===== src/rtl/param_mod_counter.sv =====
// Modulo up/down counter with enable prescaler, clamped parallel load and
// wrap/saturate boundary behaviour; tc pulses for one cycle after a limit step.
module param_mod_counter #(
  parameter int unsigned WIDTH    = 4,
  parameter int unsigned MODULO   = 16,
  parameter int unsigned PRESCALE = 1
) (
  input  logic             clk,
  input  logic             rst_n,
  input  logic             en,
  input  logic             up_dn,
  input  logic             sat_mode,
  input  logic             load,
  input  logic [WIDTH-1:0] load_val,
  output logic [WIDTH-1:0] x,
  output logic             tc,
  output logic             at_limit
);

  localparam int unsigned      PW      = (PRESCALE > 1) ? $clog2(PRESCALE) : 1;
  localparam logic [WIDTH-1:0] X_MAX   = WIDTH'(MODULO - 1);
  localparam logic [PW-1:0]    P_MAX   = PW'(PRESCALE - 1);
  localparam logic [WIDTH:0]   MOD_EXT = (WIDTH + 1)'(MODULO);

  logic [PW-1:0]    p;
  logic             step_c;
  logic [WIDTH-1:0] x_next_c;
  logic [WIDTH-1:0] load_clamp_c;

  always_comb begin
    at_limit = up_dn ? (x == X_MAX) : (x == '0);
  end

  assign step_c       = en && (p == P_MAX);
  assign load_clamp_c = ({1'b0, load_val} >= MOD_EXT) ? X_MAX : load_val;

  // Next count for a step; at the limit either wrap or hold.
  always_comb begin
    x_next_c = x;
    if (up_dn) begin
      if (x != X_MAX)     x_next_c = x + WIDTH'(1);
      else if (!sat_mode) x_next_c = '0;
    end else begin
      if (x != '0)        x_next_c = x - WIDTH'(1);
      else if (!sat_mode) x_next_c = X_MAX;
    end
  end

  always_ff @(posedge clk) begin
    if (!rst_n) begin
      x  <= '0;
      p  <= '0;
      tc <= 1'b0;
    end else if (load) begin
      x  <= load_clamp_c;
      p  <= '0;
      tc <= 1'b0;
    end else begin
      tc <= 1'b0;
      if (step_c) begin
        p  <= '0;
        x  <= x_next_c;
        tc <= at_limit;
      end else if (en) begin
        p <= p + PW'(1);
      end
    end
  end

endmodule


===== config.mk =====
export PLATFORM = ihp-sg13g2
export DESIGN_NAME = param_mod_counter
export DESIGN_NICKNAME = d
export VERILOG_FILES = /design/src/rtl/param_mod_counter.sv
export SDC_FILE = /design/constraint.sdc
export NUM_CORES = 1
export LEC_CHECK = 0
export BUFFER_PORTS_ARGS = -buffer_cell sg13g2_buf_2
export CAP_MARGIN = 15
export CELL_PAD_IN_SITES_DETAIL_PLACEMENT = 0
export CELL_PAD_IN_SITES_GLOBAL_PLACEMENT = 1
export CORE_AREA = 22 22 85 88
export DETAILED_ROUTE_END_ITERATION = 10
export DIE_AREA = 0 0 107 110
export PLACE_DENSITY = 0.44
export SLEW_MARGIN = 20
export SYNTH_ARGS = -nofsm -noshare
export SYNTH_HDL_FRONTEND = slang
export SYNTH_SLANG_ARGS = --single-unit

===== constraint.sdc =====
create_clock -name clk -period 1.8 [get_ports clk]
set_input_delay 0.36 -clock clk [delete_from_list [all_inputs] [get_ports clk]]
set_output_delay 0.36 -clock clk [all_outputs]
set_load 0.01 [all_outputs]

==> metrics.csv <==
metric,value,unit
outcome,"finished, final reports clean",
row count,17,
drt drc,0,
CTS clock-pin slew for the worst setup and hold paths,0.04,ns
post-synthesis sequential area ratio,41.9,%
r2r endpoint,x[3]$_SDFFE_PN0P_,
R2R cell count,4,
CP max stage delay,0.21,ns
pins over their fanout limit,0,
I/O Buffers,15,
"Slew Viols, Final",0,
final hold vios,0,
critical path arrival,0.93,ns
H-tree Lvls,1,
area of the mapped netlist,702,sq um
Worst Max-Slew Pin Slew,0.385,ns
pin count of the biggest net entering global routing,9,
drt wl/cell,22.7,um
Slew HR,84.6,%
vias in the first global route,432,
"commonest cells after routing, fill and taps aside","18 x buf_2, 6 x o21ai_1, 6 x dfrbpq_1, 6 x tiehi, 4 x a21oi_1",
worst endpoint required time,1.44,ns
gr usage total,2.22,%
Internal,0.000243,W
Final period util,71.6,%
RSZ-0062 raised after global routing,false,
GPL Wtd Cong,0.482,
"most common cell after layout, fill and taps aside",buf_2,
"Buf+Inv Stages, Crit Path",2,
Cell variety after synth,20,
pre-CTS setup slack,0.471,ns
Post-Route Setup TNS,0,ns
initial antenna violation count,0,
Vias,381,
grt total ovfl,0,
worst-skew pair later-pin latency,0.14,ns
initial core utilization,17.4,%
Reg power frac,64.5,%
fmax,776,MHz
Mapped Cells,48,
# setup viols final,0,
PD cells,339,mW/mm^2
CP Max Fanout,6,
Yosys top cell area share,41.9,%
tap cells,0,
hold buffer count at cts,0,
Worst Setup End Kind,output port,
Lkg Pwr,196,nW
final WL,1610,um
CTS max path bufs,2,
Switch Pwr,0.0000621,W
CP Cell Sequence,"buf_2, and4_2, nand2_1, o21ai_1, buf_2",
Num CTS Buffers,3,
switching part of the total power,20.3,%
hold crit path type,reg2reg,
first-pass GRT wire length,2690,um
Synth area leader,dfrbpq_1,
Crit path top cell by count,buf_2,
antenna cells,0,
Die Width,107,um
total of max-cap violations,0,
CTS tree,built,
Setup Buffers After CTS,0,
ratio of cells with drive above 1 in the final layout,26.8,%
Top delay family on crit path,simple AND/OR/NAND/NOR gates,
Critical Path Start Type,primary input,
Pre-antenna DRT Iters,2,
Core Area,0.00404,sq mm
routed wl Metal4,1,um
synthesized area per cell,14.6,sq um
die area,0.0118,sq mm
ANT nets after route,0,
fin crit period,1.29,ns
hold path start,p$_SDFFE_PP0P_,
clock share of power,20.6,%
IO Count,16,
slowest CP cell,and4_2,
Worst path depth,5,
"Area growth, synth to finish",28.4,%
Metal2 WL,871,um
post-cts sizing count,0,
CTS Sinks,6,
setup slack after layout,0.512,ns
logic gate share of total power,14.9,%
YS warnings,1,
routed wl Metal3,742,um
CP Class,in2out,
synthesized flop and latch total,6,
crit path launch,up_dn,
Final nets,83,
initial drt markers,4,
die span in y,110,um
CTS root buf,buf_2,
via/cell ratio,5.37,
skew final,0.00184,ns
Worst setup endpoint,at_limit,
R2R setup slack,0.64,ns
Worst R2R Start,x[0]$_SDFFE_PN0P_,
post-detail-place hpwl,1330,um
Peak VDD IR,1.31,mV
largest cells by area after synthesis,"dfrbpq_1 42%, o21ai_1 7.8%, and4_1 6.2%",
==> flip-flops by register name (all words and copies together) (netlist names) <==
signal,cells
x,4
p,1
tc,1
==> cell type report <==
| cell class | count | area, sq um |
|---|---|---|
| Sequential cell | 6 | 294 |
| Multi-Input combinational cell | 38 | 385 |
| Inverter | 3 | 16.3 |
| Clock buffer | 3 | 27.2 |
| Timing Repair Buffer | 15 | 136 |
| Fill cell | 308 | 3140 |
| Tie cell | 6 | 43.5 |
==> synthesized netlist by cell type (all sizes together) <==
cell,count
or2,3
a221oi,1
nand2b,3
a21oi,4
nor2b,1
nand2,3
nor4,1
nor3,3
dfrbpq,6
o21ai,6
xnor2,2
and2,2
tiehi,1
inv,3
or4,1
nand3,1
nand4,1
nor2,2
and4,4
==> worst min-delay path: stages (launching register included) <==
cell	delay, ns
dfrbpq_1	0.18
inv_1	0.03
nor3_1	0.03
==> power by group through the flow <==
stage	Combinational (W)	Sequential, W	Clock [W]
3_3_place_gp	0.0000469	0.000199	0
6_report	0.0000456	0.000197	0.0000631
3_5_place_dp	0.0000460	0.000199	0
2_1_floorplan	0.0000233	0.000198	0
5_1_grt	0.0000524	0.000199	0.0000714
4_1_cts	0.0000464	0.000197	0.0000672
==> per-layer routing <==
metal	vias to the layer above	track usage (%)	share of wire (%)
Metal1	218	-	-
Metal2	161	5.39	54
Metal3	2	3.66	46
Metal4	0	0	0.062
Metal5	-	0	0
==> stage by stage <==
stage,area [sq um],utilization (%),total power [W],hold WS (ns),std cells
2_1_floorplan,738,-,0.000222,0.250,53
3_5_place_dp,875,21.6,0.000245,0.265,68
5_1_grt,902,22.3,0.000322,0.288,71
3_3_place_gp,875,21.6,0.000246,0.262,68
4_1_cts,902,22.3,0.000310,0.276,71
6_report,902,22.3,0.000306,0.273,71
==> worst min path at each step <==
| stage | cells past startpoint | end | slack (ns) |
|---|---|---|---|
| detailed placement | 2 | p$_SDFFE_PP0P_ | 0.26 |
| CTS | 2 | p$_SDFFE_PP0P_ | 0.28 |
| floorplan | 2 | p$_SDFFE_PP0P_ | 0.25 |
| finish | 2 | p$_SDFFE_PP0P_ | 0.27 |
| global route | 2 | p$_SDFFE_PP0P_ | 0.29 |
| global placement | 2 | p$_SDFFE_PP0P_ | 0.26 |
==> kinds of logic after synthesis <==
| group | share of synthesized area [%] |
|---|---|
| AOI/OAI and AO/OA | 15.0 |
| buffers and inverters | 2.33 |
| and+or+nand+nor | 35.7 |
| xor gates and xnor gates | 4.13 |
| other | 1.03 |
| DFF | 41.9 |
(Power assumes the default switching activity.)
